`config.mk`:
```
export PLATFORM = ihp-sg13g2
export DESIGN_NAME = rv32v_sequencer
export DESIGN_NICKNAME = d
export VERILOG_FILES = /design/src/rtl/rv32v_pkg.sv /design/src/rtl/rv32v_legal_check.sv /design/src/rtl/rv32v_sequencer.sv
export SDC_FILE = /design/constraint.sdc
export NUM_CORES = 1
export LEC_CHECK = 0
export ABC_AREA = 0
export BUFFER_PORTS_ARGS = -buffer_cell sg13g2_buf_1
export CAP_MARGIN = 20
export CORE_MARGIN = 20
export CORE_UTILIZATION = 50
export CTS_CLUSTER_SIZE = 8
export DETAILED_ROUTE_END_ITERATION = 8
export GPL_ROUTABILITY_DRIVEN = 0
export PLACE_DENSITY = 0.82
export RECOVER_POWER = 50
export SYNTH_ARGS = -nofsm -noshare
export SYNTH_HDL_FRONTEND = slang
export SYNTH_SLANG_ARGS = --single-unit
```
`constraint.sdc`:
```
create_clock -name clk -period 3 [get_ports clk]
set_clock_uncertainty 0.15 [all_clocks]
set_input_delay 0.15 -clock clk [delete_from_list [all_inputs] [get_ports clk]]
set_output_delay 0.15 -clock clk [all_outputs]
set_load 0.01 [all_outputs]
```
`src/rtl/rv32v_pkg.sv`:
```
// rv32v_pkg: RV32V encodings, sequencer state and micro-op field bundle.
package rv32v_pkg;
  localparam logic [11:0] RV32V_CSR_VL = 12'hC20;
  typedef enum logic [6:0] {OPC_V = 7'b1010111} rv32v_opcode_t;
  typedef enum logic [2:0] {
    F3_IVV = 3'd0, F3_FVV = 3'd1, F3_MVV = 3'd2, F3_IVI = 3'd3,
    F3_IVX = 3'd4, F3_FVF = 3'd5, F3_MVX = 3'd6, F3_SETVL = 3'd7
  } rv32v_funct3_t;
  typedef enum logic [5:0] {
    F6_VFADD = 6'b000000, F6_VFSUB = 6'b000010, F6_VSLIDEUP = 6'b001110,
    F6_VSLIDEDOWN = 6'b001111, F6_VFDIV = 6'b100000, F6_VFRDIV = 6'b100001,
    F6_VFMUL = 6'b100100
  } rv32v_funct6_t;
  typedef enum logic [1:0] {IDLE, ISSUE, WB} rv32v_seq_state_t;
  typedef struct packed {
    logic [5:0]  funct6;
    logic [2:0]  funct3;
    logic [4:0]  vd;
    logic [4:0]  vs1;
    logic [4:0]  vs2;
    logic [31:0] scalar;
  } rv32v_uop_t;
endpackage

```
`src/rtl/rv32v_legal_check.sv`:
```
// rv32v_legal_check: funct3/funct6/vm legality table; masked ops legal only with RV32V_MASK_EN.
module rv32v_legal_check
  import rv32v_pkg::*;
(
  input  logic [2:0] funct3,
  input  logic [5:0] funct6,
  input  logic       vm,
  output logic       legal
);
  localparam logic MASK_EN =
`ifdef RV32V_MASK_EN
    1'b1;
`else
    1'b0;
`endif
  logic fp, slide;
  always_comb begin
    fp = funct6 inside {F6_VFADD, F6_VFSUB, F6_VFMUL, F6_VFDIV};
    slide = funct6 inside {F6_VSLIDEUP, F6_VSLIDEDOWN};
    legal = funct3 == F3_SETVL || ((vm || MASK_EN) &&
            ((fp && funct3 inside {F3_FVV, F3_FVF}) ||
             (funct6 == F6_VFRDIV && funct3 == F3_FVF) ||
             (slide && funct3 inside {F3_IVI, F3_IVX})));
  end
endmodule

```
`src/rtl/rv32v_sequencer.sv`:
```
// rv32v_sequencer: owns VL, splits vector ops into LANES-wide micro-ops.
// Optional RV32V_MASK_EN adds v0_mask and enables vm=0 instructions.
module rv32v_sequencer
  import rv32v_pkg::*;
#(
  parameter int LANES  = 4,
  parameter int MAX_VL = 32,
  parameter int VL_W   = $clog2(MAX_VL + 1)
) (
  input  logic              clk,
  input  logic              rst_n,
  input  logic              inst_valid,
  output logic              inst_ready,
  input  logic [31:0]       inst,
  input  logic [31:0]       rs1_value,
  output logic              wb_valid,
  input  logic              wb_ready,
  output logic [4:0]        wb_rd,
  output logic [31:0]       wb_data,
  output logic              uop_valid,
  input  logic              uop_ready,
  output logic [5:0]        uop_funct6,
  output logic [2:0]        uop_funct3,
  output logic [4:0]        uop_vd,
  output logic [4:0]        uop_vs1,
  output logic [4:0]        uop_vs2,
  output logic [31:0]       uop_scalar,
  output logic [VL_W-1:0]   uop_base,
  output logic [LANES-1:0]  uop_lane_en,
  output logic              uop_last,
  output logic              illegal,
  output logic [VL_W-1:0]   vl
`ifdef RV32V_MASK_EN
  ,
  input  logic [MAX_VL-1:0] v0_mask
`endif
);
  rv32v_seq_state_t state;
  rv32v_uop_t uop_q;
  logic [VL_W-1:0] base, new_vl;
  logic [LANES-1:0] msk;
  logic legal;
  rv32v_legal_check u_legal (
    .funct3(inst[14:12]),
    .funct6(inst[31:26]),
    .vm    (inst[25]),
    .legal (legal)
  );
`ifdef RV32V_MASK_EN
  logic vm_q;
  assign msk = vm_q ? '1 : LANES'(v0_mask >> base);
`else
  assign msk = '1;
`endif
  assign new_vl = rs1_value > 32'(MAX_VL) ? VL_W'(MAX_VL) : VL_W'(rs1_value);
  assign inst_ready = state == IDLE;
  assign wb_valid = state == WB;
  assign uop_valid = state == ISSUE;
  assign uop_funct6 = uop_q.funct6;
  assign uop_funct3 = uop_q.funct3;
  assign uop_vd = uop_q.vd;
  assign uop_vs1 = uop_q.vs1;
  assign uop_vs2 = uop_q.vs2;
  assign uop_scalar = uop_q.scalar;
  assign uop_base = base;
  assign uop_last = state == ISSUE && int'(base) + LANES >= int'(vl);
  always_comb
    for (int i = 0; i < LANES; i++)
      uop_lane_en[i] = state == ISSUE && int'(base) + i < int'(vl) && msk[i];
  always_ff @(posedge clk) begin
    if (!rst_n) begin
      state <= IDLE;
      vl <= '0;
      base <= '0;
      uop_q <= '0;
      illegal <= 1'b0;
      wb_rd <= '0;
      wb_data <= '0;
`ifdef RV32V_MASK_EN
      vm_q <= 1'b1;
`endif
    end else begin
      illegal <= 1'b0;
      case (state)
        IDLE:
          if (inst_valid) begin
            if (inst[6:0] != OPC_V || !legal) illegal <= 1'b1;
            else if (inst[14:12] == F3_SETVL) begin
              vl <= new_vl;
              wb_rd <= inst[11:7];
              wb_data <= 32'(new_vl);
              state <= WB;
            end else if (vl != '0) begin
              uop_q <= '{funct6: inst[31:26], funct3: inst[14:12], vd: inst[11:7],
                         vs1: inst[19:15], vs2: inst[24:20],
                         scalar: inst[14:12] == F3_IVI ? {27'd0, inst[19:15]} : rs1_value};
`ifdef RV32V_MASK_EN
              vm_q <= inst[25];
`endif
              base <= '0;
              state <= ISSUE;
            end
          end
        ISSUE:
          if (uop_ready) begin
            if (uop_last) state <= IDLE;
            else base <= base + VL_W'(LANES);
          end
        WB: if (wb_ready) state <= IDLE;
        default: state <= IDLE;
      endcase
    end
  end
endmodule
```
## After elaboration in Yosys (flattened, before gate mapping)

Index checks and enable logic that the tools add are counted.

- Flip-flop bits (word level): 76
- Input port bits: 69
- Output and inout port bits: 114
- Word-level logic and storage cells: 92

- Add/subtract/negate cells: 5
- Order comparisons: 6
- Eq/ne operators: 23
- Multiplexer cells: 18
- Bitwise operators: 2
- Reductions and logical operators: 27

Operators by type and width:

| operator | count |
|---|---|
| $mux 6 | 7 |
| $gt 32x6->1 const B | 1 |
| $mux 32 | 1 |
| $lt 7x6->1 | 3 |
| $eq 6x6->1 const B | 3 |
| $add 6x2->7 const B | 2 |
| $mux 2 | 7 |
| $eq 6x4->1 const B | 2 |
| $pmux 6 s2 | 1 |
| $eq 3x3->1 const B | 3 |
| $logic_and 1x1->1 | 9 |
| $ne 2x1->1 const B | 4 |
| $ne 2x2->1 const B | 4 |
| $reduce_bool 2->1 | 4 |
| $add 6x1->7 const B | 1 |
| $add 6x3->7 const B | 1 |
| $ge 7x6->1 | 1 |
| $ne 7x7->1 const B | 1 |
| $reduce_and 7->1 | 1 |
| $add 6x3->6 const B | 1 |
| $eq 6x2->1 const B | 1 |
| $logic_not 6->1 | 1 |
| $lt 6x6->1 | 1 |
| $pmux 2 s3 | 1 |
| other kinds (16) | 20 |

## Logic depth before layout (Yosys ltp)

Gate-level depths: netlist of the first run.

- Word-level depth: 12
- Gate-level depth with buffers: 11
- Depth with buffers taken out: 7

## Modules after synthesis

From an unflattened synthesis of the first run, not the netlist that was laid out.

- Cell total of the unflattened synthesis: 487
- Area, all modules: 7,306.4 um2

By module, submodules not included:

| module | instances | cells each | area each (um2) | sequential area each (um2) |
|---|---|---|---|---|
| rv32v_sequencer | 1 | 471 | 7,148.6 | 3,625.2 |
| rv32v_legal_check | 1 | 16 | 157.8 | 0.0 |

## Least setup slack after synthesis of the first run

Ideal clock, no wire load.

- Kind: register to register
- Start point: register base[2], in the netlist uop_base[2]
- End point: register base[2], in the netlist uop_base[2]
- Setup time: 127 ps
- Arrival time: 1,159 ps
- Data required time: 2,723 ps
- Slack: 1,564 ps
- Cell stages (with the launch flop): 9
- Path buffers: 1
- Period minus slack after synthesis: 1,436 ps
- Cell sequence: dfrbpq_1 -> buf_8 -> nand2_2 -> xnor2_1 -> a221oi_1 -> a22oi_1 -> nor2_2 -> mux2_1 -> o21ai_1

- Longest elaborated chain between the ends: 5
- Elaborated cells between the ends (all ways): 9
- Those cells by class: add/sub: 2; order compare: 1; eq/ne: 1; mux: 3; reduce/logical: 2

Ends and longest elaborated chain:

| element | line | text |
|---|---|---|
| start, declared | rv32v_sequencer.sv:40 | `logic [VL_W-1:0] base, new_vl;` |
| start signal, assigned | rv32v_sequencer.sv:107 | `else base <= base + VL_W'(LANES);` |
| $add 6x3->7 | rv32v_sequencer.sv:66 | `assign uop_last = state == ISSUE && int'(base) + LANES >= int'(vl);` |
| $ge 7x6->1 | rv32v_sequencer.sv:66 |  |
| $logic_and 1x1->1 | rv32v_sequencer.sv:66 |  |
| $ne 2x2->1 (no line) | -- |  |
| $reduce_and 7->1 (no line) | -- |  |

Parallel ways exist; a longest one is shown, timed or not. The select of a mux whose other input is x is not followed.
A chain may end at the register's enable or synchronous reset.

## Worst setup path in the final report of the first run

- Start point: input inst[29]
- End point: register uop_q, in the netlist uop_vs2[4]

- Longest elaborated chain between the ends: 11
- Elaborated cells between the ends (all ways): 20
- Those cells by class: eq/ne: 6; bitwise: 1; reduce/logical: 13

Ends and longest elaborated chain:

| element | line | text |
|---|---|---|
| start, declared | rv32v_sequencer.sv:14 | `input logic [31:0] inst,` |
| $eq 6x2->1 (tied with other cells) | rv32v_legal_check.sv:18 | `fp = funct6 inside {F6_VFADD, F6_VFSUB, F6_VFMUL, F6_VFDIV};` |
| $reduce_bool 4->1 | rv32v_legal_check.sv:18 |  |
| $logic_and 1x1->1 | rv32v_legal_check.sv:21 | `((fp && funct3 inside {F3_FVV, F3_FVF}) \|\|` |
| $logic_or 1x1->1 | rv32v_legal_check.sv:21 |  |
| $logic_or 1x1->1 (*) | rv32v_legal_check.sv:22 | `(funct6 == F6_VFRDIV && funct3 == F3_FVF) \|\|` |
| $logic_and 1x1->1 (*) | rv32v_legal_check.sv:20 | `legal = funct3 == F3_SETVL \|\| ((vm \|\| MASK_EN) &&` |
| $logic_or 1x1->1 (*) | rv32v_legal_check.sv:20 |  |
| $logic_not 1->1 (*) | rv32v_sequencer.sv:87 | `if (inst[6:0] != OPC_V \|\| !legal) illegal <= 1'b1;` |
| $logic_or 1x1->1 (*) | rv32v_sequencer.sv:87 |  |
| $not 1->1 (no line) (*) | -- |  |
| $reduce_and 5->1 (no line) (*) | -- |  |
| end signal, assigned | rv32v_sequencer.sv:94 | `uop_q <= '{funct6: inst[31:26], funct3: inst[14:12], vd: inst[11:7],` |
| end, declared | rv32v_sequencer.sv:39 | `rv32v_uop_t uop_q;` |

Mark *: on every way between the ends. The rest lies on a longest branch, timed or not.

==> results of run 1 <==
cell type report:
type                    count  share of cell area
tie cells                 102             0.07124
multi-input cells         343              0.2968
inverters                   9            0.004889
flip-flops and latches     74              0.3489
repair buffers            262              0.2373
clock buffers              17             0.03772
clock inverters             6            0.003143
logic make-up after synthesis:
logic type	count (synthesis)	synth area share
xor+xnor	2	0.003836
flops	74	0.4790
other cells	2	0.001918
simple gates	234	0.2611
buf+inv	74	0.1115
compound gates	100	0.1258
mux	7	0.01678
stage by stage:
stage	power (mW)	worst slack (ps)	util	area, um^2
detailed placement	1.423	1131	0.6243	8954
global placement	1.421	1202	0.6243	8954
global route	2.203	564.1	0.7245	10390
floorplan	1.396	1564	-	8294
finish	2.140	692.1	0.7245	10390
CTS	2.141	803.6	0.7245	10390
state kept, by name (all words and copies together) (netlist names):
register    count
illegal         1
uop_funct6      6
wb_rd           5
uop_scalar     32
uop_vs1         5
uop_vs2         5
vl              6
state           2
uop_base        4
uop_funct3      3
uop_vd          5
tightest hold or removal path: cells and delay by family:
family	cells	cell delay, ps
compound gates	1	100
buf+inv	1	90
simple gates	1	190
synth_stat cells, drive strengths merged:
cell type  count
a21o           2
and2           3
nor3          16
or2            2
nand3         36
mux2           7
nor4          12
xnor2          1
or3            1
and4           1
nand2b        12
and3           6
nor2          33
inv            9
o21ai         15
nand4          4
a221oi         2
nand2         99
tiehi          1
xor2           1
a21oi         72
nor2b          8
a22oi          9
tielo          1
nand3b         1
dfrbpq        74
buf           65
routing by layer:
metal	vias to the layer above	share of wire
Metal5	-	0.0014
Metal4	6	0.058
Metal3	168	0.38
Metal2	2081	0.56
Metal1	2243	-
path summary, 6_finish.rpt:
check	slack, ps	to	depth (start not counted)	from
max reg2reg	910	uop_vs2[4]$_SDFFE_PN0P_	10	vl[3]$_SDFFE_PN0P_
min	80	state[0]$_SDFFE_PN0P_	3	inst[25]
min reg2reg	130	uop_funct6[4]$_SDFFE_PN0P_	1	uop_funct6[4]$_SDFFE_PN0P_
max	690	uop_vs2[4]$_SDFFE_PN0P_	12	inst[29]
power by group:
part	switching (mW)	total [mW]	internal [mW]
combinational	0.0651	0.132	0.0665
sequential	0.0000927	1.33	1.33
clock	0.267	0.674	0.407
==> out/results.tsv, run 1 <==
stage	metric	value	unit
floorplanning	io_pins	183	
synth	synth-warning-count	1	
setup_path	slowest_delay	380	ps
clocking	cts_made_buffers	17	
clocking	cts.clk_slew.worst_paths	30	ps
setup_path	start_kind	input pin	
routing	dr_wl_metal4	1217	um
timing	grt_setup_unrepaired	no	
setup_path	cp_slowest_cell	dlygate4sd3_1	
synth	yosys.area.top_type	dfrbpq_1	
clocking	root_buffer	buf_4	
timing	hold-worst-slack	84.10	ps
layout	register_area	0.003625	mm^2
grt	grtUsagemetal3	0.1407	
routing	dr.first_iter.drc_count	306	
setup_path	path_max_fanout	8	
worst_hold_path	worstHoldPathType	input pin to flip-flop	
power_and_ir_drop	p_leak	304.6	nW
timing	worst_slew_pin_slew	576.0	ps
placement	io_buffers	154	
layout	final_common_cell	buf_1	
layout	layout-drive-gt1-share	0.03198	
timing	drv_fanout	1	
setup_path	path_cells	dlygate4sd3_1 -> buf_1 -> or2_1 -> nor4_1 -> o21ai_1 -> nand2_1 -> nand3_1 -> buf_2 -> buf_1 -> nand2_1 -> a21oi_1 -> dlygate4sd3_1	
clocking	cts-htree-levels	4	
grt	antenna_found_initial	0	
setup_path	crit_family	buffers and inverters	
layout	multi_input_area	0.003084	mm^2
grt	grt_overflow	0	
setup_path	cp.arrival	2360	ps
synth	yosys_register_bits	74	
grt	grt_pass1_wl	31700	um
timing	maxSlewViolCount	0	
floorplanning	start_util	0.5276	
clocking	cts.repair.resized	0	
setup_path	cp.required	3060	ps
routing	wl_per_cell	25.73	um
layout	areaGrowthSynthToFinish	37.31	%
routing	post-route-drc-count	0	
routing	dr_wl_metal3	7967	um
outcome	violations	fanout limit	
timing	setup_viol	0	
clocking	postCtsSetupRepairBufs	0	
setup_path	crit_type	input pin to flip-flop	
layout	final_cell_mix	buf_1, nand2_1, dfrbpq_1, tiehi, a21oi_1	
synth	synth_cell_types	37	
grt	use_metal4	0.009848	
layout	diodes	0	
placement	dp_cells	728	
setup_path	cp_num_buf_inv	5	
power_and_ir_drop	power_density	205.9	mW/mm^2
floorplanning	die_w	163.0	um
power_and_ir_drop	ir_drop	4.527	mV
setup_path	end_kind	flip-flop	
timing	final.min_clock_period	2308	ps
clocking	cts.path.max_buffers	2	
floorplanning	die_height	163.0	um
floorplanning	tap_cells	0	
grt	grt_pass1_vias	4432	
timing	period_share	0.7693	
synth	syn_area	0.007568	mm^2
timing	max_slew_margin	0.7703	
floorplanning	die_area	0.02658	mm^2
flow_run	cap_violations	0	
grt	use_metal2	0.2939	
routing	wirelength	20920	um
routing	antenna_left	0	
floorplanning	num_rows	31	
timing	hold_viol	0	
timing	setup_tns	0	ps
synth	synth_area_leaders	dfrbpq_1, nand2_1, a21oi_1, nand3_1, buf_1	
routing	drt-metal2-wl	11710	um
clocking	numClockSinks	74	
routing	drtPass1Iterations	5	
synth	syn-instance-count	493	
synth	ys_seq_area_frac	0.4790	
grt	track_usage	0.1061	
clocking	clk_latency	320	ps
routing	vias	4498	
synth	syn-mean-instance-area	15.35	um^2
placement	dp_hpwl	15930	um
routing	routed_via_density	5.533	
layout	fill_cells	680	
floorplanning	core	0.01434	mm^2
grt	grt_max_degree	17	
outcome	status	finished with violations	
layout	fin_cells	813	
synth	synth.top_cell.area_share	0.4790	
timing	fmax	433.3	MHz
layout	nets	878	
clocking	cts_hold_buf	62	
grt	busiest_layer	Metal2	
clocking	cts_tree	done	
Note: power is estimated with default switching activity, not from simulation.
==> run 2: changes to the inputs <==
- ABC_AREA: 0 -> 1
- CORE_UTILIZATION: 50 -> 47
- PLACE_DENSITY: 0.82 -> 0.79
- clock period: 3 -> 1.88 ns (I/O delays scaled with it)
==> out/results.tsv, run 2 <==
stage	metric	value	unit	change
timing	worst_slew_pin_slew	258.6	ps	-317.4 ps
synth	synth.top_cell.area_share	0.4381		-0.04098
power_and_ir_drop	p_int	2.898	mW	+60%
placement	dp_cells	865		+19%
timing	final.min_clock_period	1802	ps	
routing	dr.first_iter.drc_count	257		-16%
grt	grt_pass1_vias	4853		+9.5%
routing	wirelength	21460	um	+2.6%
worst_hold_path	worstHoldPathType	input pin to flip-flop		
synth	yosys.area.top_type	dfrbpq_1		
setup_path	start_kind	input pin		
synth	yosys_register_bits	74		unchanged
timing	setup_tns	0	ps	unchanged
layout	final_core_utilization	0.6626		-0.06186
power_and_ir_drop	power_frac_comb	0.070		+0.008
clocking	numClockSinks	74		unchanged
layout	layout-drive-gt1-share	0.03766		+0.005677
placement	dp_slack	118.9	ps	-1012 ps
floorplanning	die_w	172.7	um	+5.9%
setup_path	crit_type	input pin to flip-flop		
power_and_ir_drop	p_leak	419.2	nW	+38%
layout	areaGrowthSynthToFinish	36.33	%	
synth	synth_most_common_cell	nor2_1		
timing	fmax	555.0	MHz	
power_and_ir_drop	ir_drop	3.482	mV	-23%
timing	grt_setup_unrepaired	no		
power_and_ir_drop	p_seq_frac	0.616		-0.008
clocking	cts.path.max_buffers	2		unchanged
placement	io_buffers	154		unchanged
clocking	cts_made_buffers	17		unchanged
floorplanning	tap_cells	0		unchanged
synth	synth-compound-area-share	0.04253		-0.08330
timing	drv_fanout	1		unchanged
setup_path	cp.required	1930	ps	-1130 ps
timing	period_share	0.9584		
synth	synth_simple_gate_area_frac	0.3876		+0.1265
power_and_ir_drop	swShare	0.1621		+0.007045
synth	yosys.area_share.xor_xnor	0.005262		+0.001426
floorplanning	start_util	0.4860		-0.04160
floorplanning	core	0.01703	mm^2	+19%
clocking	clk_latency	330	ps	about the same
layout	diodes	0		unchanged
synth	ys_seq_area_frac	0.4381		-0.04098
synth	synth_cell_types	30		-19%
power_and_ir_drop	clock_power_share	0.314		about the same
setup_path	cp.arrival	1850	ps	-510 ps
synth	synth_comb_area_leader	simple AND/OR/NAND/NOR gates		
setup_path	end_kind	flip-flop		
clocking	cts-htree-levels	4		unchanged
synth	synthMuxAreaShare	0		-0.01678
routing	highest_layer	Metal4		
layout	fin_cells	956		+18%
routing	routed_via_density	5.063		-8.5%
layout	largest_reg_flops	32		unchanged
synth	synth-warning-count	1		unchanged
floorplanning	num_rows	34		+9.7%
timing	setup_slack	78.27	ps	-613.8 ps
timing	maxSlewViolCount	0		unchanged
worst_hold_path	min-delay-start	inst[3]		
grt	grt_overflow	0		unchanged
synth	syn-instance-count	630		+28%
routing	drt-metal2-wl	11080	um	-5.3%
synth	netlist_top_cells_count	nor2_1, nand2_1, dfrbpq_1, buf_1, nand4_1		
routing	post-route-drc-count	0		unchanged
power_and_ir_drop	power	3.459	mW	+62%
routing	dr_wl_metal4	610	um	-50%
placement	dp_hpwl	15980	um	+0.31%
layout	final_common_cell	buf_1		
clocking	cts.clk_slew.worst_paths	30	ps	about the same
power_and_ir_drop	p_sw	0.5607	mW	+69%
grt	track_usage	0.09708		-0.009042
timing	max_slew_margin	0.8969		+0.1266
layout	nets	1021		+16%
routing	dr_wl_metal3	9765	um	+23%
grt	grt_pass1_wl	32430	um	+2.3%
routing	antenna_left	0		unchanged
grt	grt_max_degree	17		unchanged
setup_path	critPathLaunch	rs1_value[8]		
floorplanning	io_pins	183		unchanged
synth	synth_area_leaders	dfrbpq_1, nor2_1, nand2_1, nand4_1, buf_1		
routing	drtPass1Iterations	4		-1
flow_run	cap_violations	0		unchanged
routing	vias	4840		+7.6%
synth	syn-mean-instance-area	13.14	um^2	-14%
synth	yosys_most_used_dff	dfrbpq_1		
layout	final_cell_mix	buf_1, nor2_1, nand2_1		
outcome	status	finished with violations		
synth	syn_area	0.008275	mm^2	+9.4%
power_and_ir_drop	power_density	306.6	mW/mm^2	+49%
setup_path	reg2reg_from	state[1]$_SDFFE_PN0P_		
timing	setup_viol	0		unchanged
clocking	cts_tree	done		
outcome	violations	fanout limit		
timing	hold_viol	0		unchanged
clocking	root_buffer	buf_4		
floorplanning	die_height	172.7	um	+5.9%
floorplanning	die_area	0.02982	mm^2	+12%
grt	antenna_found_initial	0		unchanged
routing	wl_per_cell	22.45	um	-13%
setup_path	path_max_fanout	4		-4
run 2: what timing repair did:
action                                 CTS  global route
hold buffers                            63             0
setup endpoints to repair                0             5
endpoints found under the hold margin   68             0
gates resized for setup                  0             1
setup buffers                            0             5
run 2: power groups by stage:
| stage | sequential [mW] | combinational, mW | clock (mW) |
|---|---|---|---|
| 5_1_grt | 2.13 | 0.266 | 1.18 |
| 6_report | 2.13 | 0.243 | 1.09 |
| 3_3_place_gp | 2.15 | 0.151 | 0 |
| 2_1_floorplan | 2.15 | 0.102 | 0 |
| 3_5_place_dp | 2.15 | 0.153 | 0 |
| 4_1_cts | 2.13 | 0.228 | 1.11 |
run 2: worst max-delay path, stage by stage:
cell and delay [ps]:
dlygate4sd3_1 360, buf_1 100, nor4_1 200, and3_1 170
nor2b_2 150, nand2_1 100, nor2_2 110, nand2_1 70
dlygate4sd3_1 400, a21oi_1 90
run 2: final timing paths:
kind	slack, ps	cells after the start	endpoint
worst min-delay path	130	6	wb_rd[4]$_SDFFE_PN0P_
worst min register to register	140	1	uop_funct6[4]$_SDFFE_PN0P_
worst max-delay path	80	10	vl[1]$_SDFFE_PN0P_
worst max register to register	110	7	vl[1]$_SDFFE_PN0P_
run 2: stage by stage:
stage               hold WS, ps  cell area [um^2]
finish                    131.9             11280
global route              148.4             11280
CTS                       108.5             11230
detailed placement        121.7              9781
global placement          123.1              9781
floorplan                 33.31              9001
run 2: cells by family after synthesis:
family	after synthesis
compound gates	38
simple gates	389
buf+inv	124
xor+xnor	3
flops	74
other cells	2
run 2: layout make-up:
| type | count | area (um^2) |
|---|---|---|
| clock inverter | 6 | 32.66 |
| inverter | 47 | 270.3 |
| tie | 102 | 740.3 |
| sequential | 74 | 3625 |
| clock buffer | 17 | 391.9 |
| timing repair buffer | 280 | 2615 |
| multi-input combinational | 430 | 3607 |
| fill | 883 | 5744 |
run 2: metal layers:
metal / global-route usage / vias up
Metal1: - / 2591
Metal2: 0.2441 / 2131
Metal3: 0.1530 / 118
Metal4: 0.001390 / 0
Metal5: 0 / -
==> run 3: changes to the inputs <==
- clock period: 1.88 -> 1.55 ns (I/O delays scaled with it)
==> out/results.tsv, run 3 (same netlist as run 2, synthesis figures left out) <==
stage	metric	value	unit	change
setup_path	crit_type	flip-flop to primary output		
flow_run	cap_violations	0		unchanged
clocking	cts.path.max_buffers	2		unchanged
timing	drv_fanout	1		unchanged
placement	dp_slack	31.46	ps	-87.45 ps
power_and_ir_drop	power	4.193	mW	+21%
timing	hold_viol	0		unchanged
power_and_ir_drop	power_density	356.3	mW/mm^2	+16%
routing	wl_per_cell	21.72	um	-3.2%
floorplanning	num_rows	34		unchanged
setup_path	path_cells	inv_1 -> nor2_2 -> inv_1 -> nand2_2 -> nand2_2 -> nor2_2 -> nand4_1 -> o21ai_1 -> buf_2		
clocking	cts_made_buffers	17		unchanged
grt	grt_pass1_vias	4881		+0.58%
outcome	status	finished with violations		
setup_path	cp.required	1320	ps	-610 ps
floorplanning	core	0.01703	mm^2	unchanged
layout	final_cell_mix	buf_1, nor2_1, nand2_1		
layout	areaGrowthSynthToFinish	42.21	%	
layout	largest_reg_flops	32		unchanged
setup_path	cp_num_buf_inv	3		unchanged
routing	dr.first_iter.drc_count	242		-5.8%
placement	dp_hpwl	16080	um	+0.57%
setup_path	cp_slowest_cell	dfrbpq_2		
layout	stdcell_area	0.01177	mm^2	+4.3%
timing	final.min_clock_period	1528	ps	
timing	setup_viol	0		unchanged
clocking	numClockSinks	74		unchanged
setup_path	end_kind	primary output		
worst_hold_path	whs_path_depth	7		+1
worst_hold_path	min_to	vl[5]$_SDFFE_PN0P_		
floorplanning	tap_cells	0		unchanged
routing	wirelength	21290	um	-0.81%
outcome	violations	fanout limit		
routing	post-route-drc-count	0		unchanged
worst_hold_path	min-delay-start	inst[3]		
floorplanning	start_util	0.4860		unchanged
layout	diodes	0		unchanged
routing	routed_via_density	4.953		-2.2%
setup_path	reg2reg_from	state[1]$_SDFFE_PN0P_		
worst_hold_path	worstHoldPathType	input pin to flip-flop		
clocking	cts.clk_slew.worst_paths	30	ps	about the same
setup_path	slowest_delay	210	ps	-190 ps
clocking	cts_tree	done		
clocking	cts-htree-levels	4		unchanged
placement	dpl-instance-area	0.01006	mm^2	+2.8%
power_and_ir_drop	ir_drop	9.693	mV	+180%
setup_path	start_kind	flip-flop		
floorplanning	die_height	172.7	um	unchanged
timing	worst_slew_pin_slew	285.0	ps	+26.42 ps
grt	grt_max_degree	17		unchanged
clocking	root_buffer	buf_4		
layout	final_common_cell	buf_1		
grt	grt_overflow	0		unchanged
routing	vias	4854		+0.29%
timing	period_share	0.9856		
placement	io_buffers	154		unchanged
timing	max_slew_margin	0.8863		-0.01054
timing	maxSlewViolCount	0		unchanged
routing	drtPass1Iterations	4		unchanged
routing	antenna_left	0		unchanged
grt	track_usage	0.09542		-0.001658
setup_path	rr_worst_depth	8		+1
setup_path	ff2ff_setup_slack	40	ps	-70 ps
clocking	clk_latency	330	ps	about the same
layout	nets	1045		+2.4%
timing	grt_setup_unrepaired	yes		
floorplanning	die_w	172.7	um	unchanged
timing	setup_slack	22.33	ps	-55.94 ps
floorplanning	io_pins	183		unchanged
floorplanning	die_area	0.02982	mm^2	unchanged
power_and_ir_drop	p_leak	405.4	nW	-3.3%
setup_path	timing.rr.end	vl[1]$_SDFFE_PN0P_		
grt	grt_pass1_wl	31950	um	-1.5%
grt	antenna_found_initial	0		unchanged
timing	fmax	654.6	MHz	
setup_path	crit_family	simple AND/OR/NAND/NOR gates		
layout	layout-drive-gt1-share	0.09796		+0.06030
setup_path	path_max_fanout	5		+1
setup_path	cp.arrival	1300	ps	-550 ps
==> run 3: worst max-delay path by stage <==
stage                                              to                      from  slack, ps  cells past startpoint
after floorplan              uop_base[4]$_SDFFE_PN0P_  uop_base[3]$_SDFFE_PN0P_        170                     13
after global placement    uop_scalar[10]$_SDFFE_PN0P_                  inst[31]         70                     14
after detailed placement      uop_vs2[4]$_SDFFE_PN0P_                  inst[14]         30                     17
after CTS                                    uop_last  uop_base[3]$_SDFFE_PN0P_          4                      9
after global routing                   uop_lane_en[3]  uop_base[2]$_SDFFE_PN0P_       -100                     10
final                                  uop_lane_en[3]        vl[5]$_SDFFE_PN0P_         20                      9
==> run 3: metrics by stage <==
step	cells	hold slack, ps	utilization	TNS [ps]
6_report	980	19.64	0.6912	0
3_3_place_gp	875	95.39	0.5906	0
3_5_place_dp	875	110.6	0.5906	0
5_1_grt	980	44.49	0.6912	-346.9
2_1_floorplan	730	16.81	-	0
4_1_cts	962	22.94	0.6770	0
==> run 3: power by group <==
part	total [mW]	switching, mW	internal, mW
clock network	1.31	0.526	0.788
registers	2.58	0.000322	2.58
logic	0.294	0.149	0.146
==> run 3: repair_timing <==
item,in CTS,in global routing
setup buffers,2,20
endpoints found under the hold margin,68,0
endpoints found under the setup margin,3,14
pin swaps,2,12
resized for setup,6,37
hold buffers,62,0
==> run 3: area by class of cell <==
type | count | area (um^2)
Fill cell | 833 | 5258
Inverter | 47 | 281.2
Tie cell | 102 | 740.3
Timing Repair Buffer | 304 | 2987
Clock inverter | 6 | 32.66
Clock buffer | 17 | 391.9
Multi-Input combinational cell | 430 | 3698
Sequential cell | 74 | 3638
==> run 3: worst reg2reg max path, stage delays in order (launching register included) <==
cell	delay (ps)
dfrbpq_1	230
nor2_2	110
nor2b_2	140
nand2_1	60
buf_4	100
nor2_2	100
nand2_1	70
a21oi_1	70
dlygate4sd3_1	380
==> run 3: metal layers <==
metal   up-vias  routed length [um]  GRT usage
Metal3      115                9539     0.1527
Metal2     2101               11120     0.2364
Metal4        2                 621   0.002008
Metal1     2636                   -          -
Metal5        -                   1          0
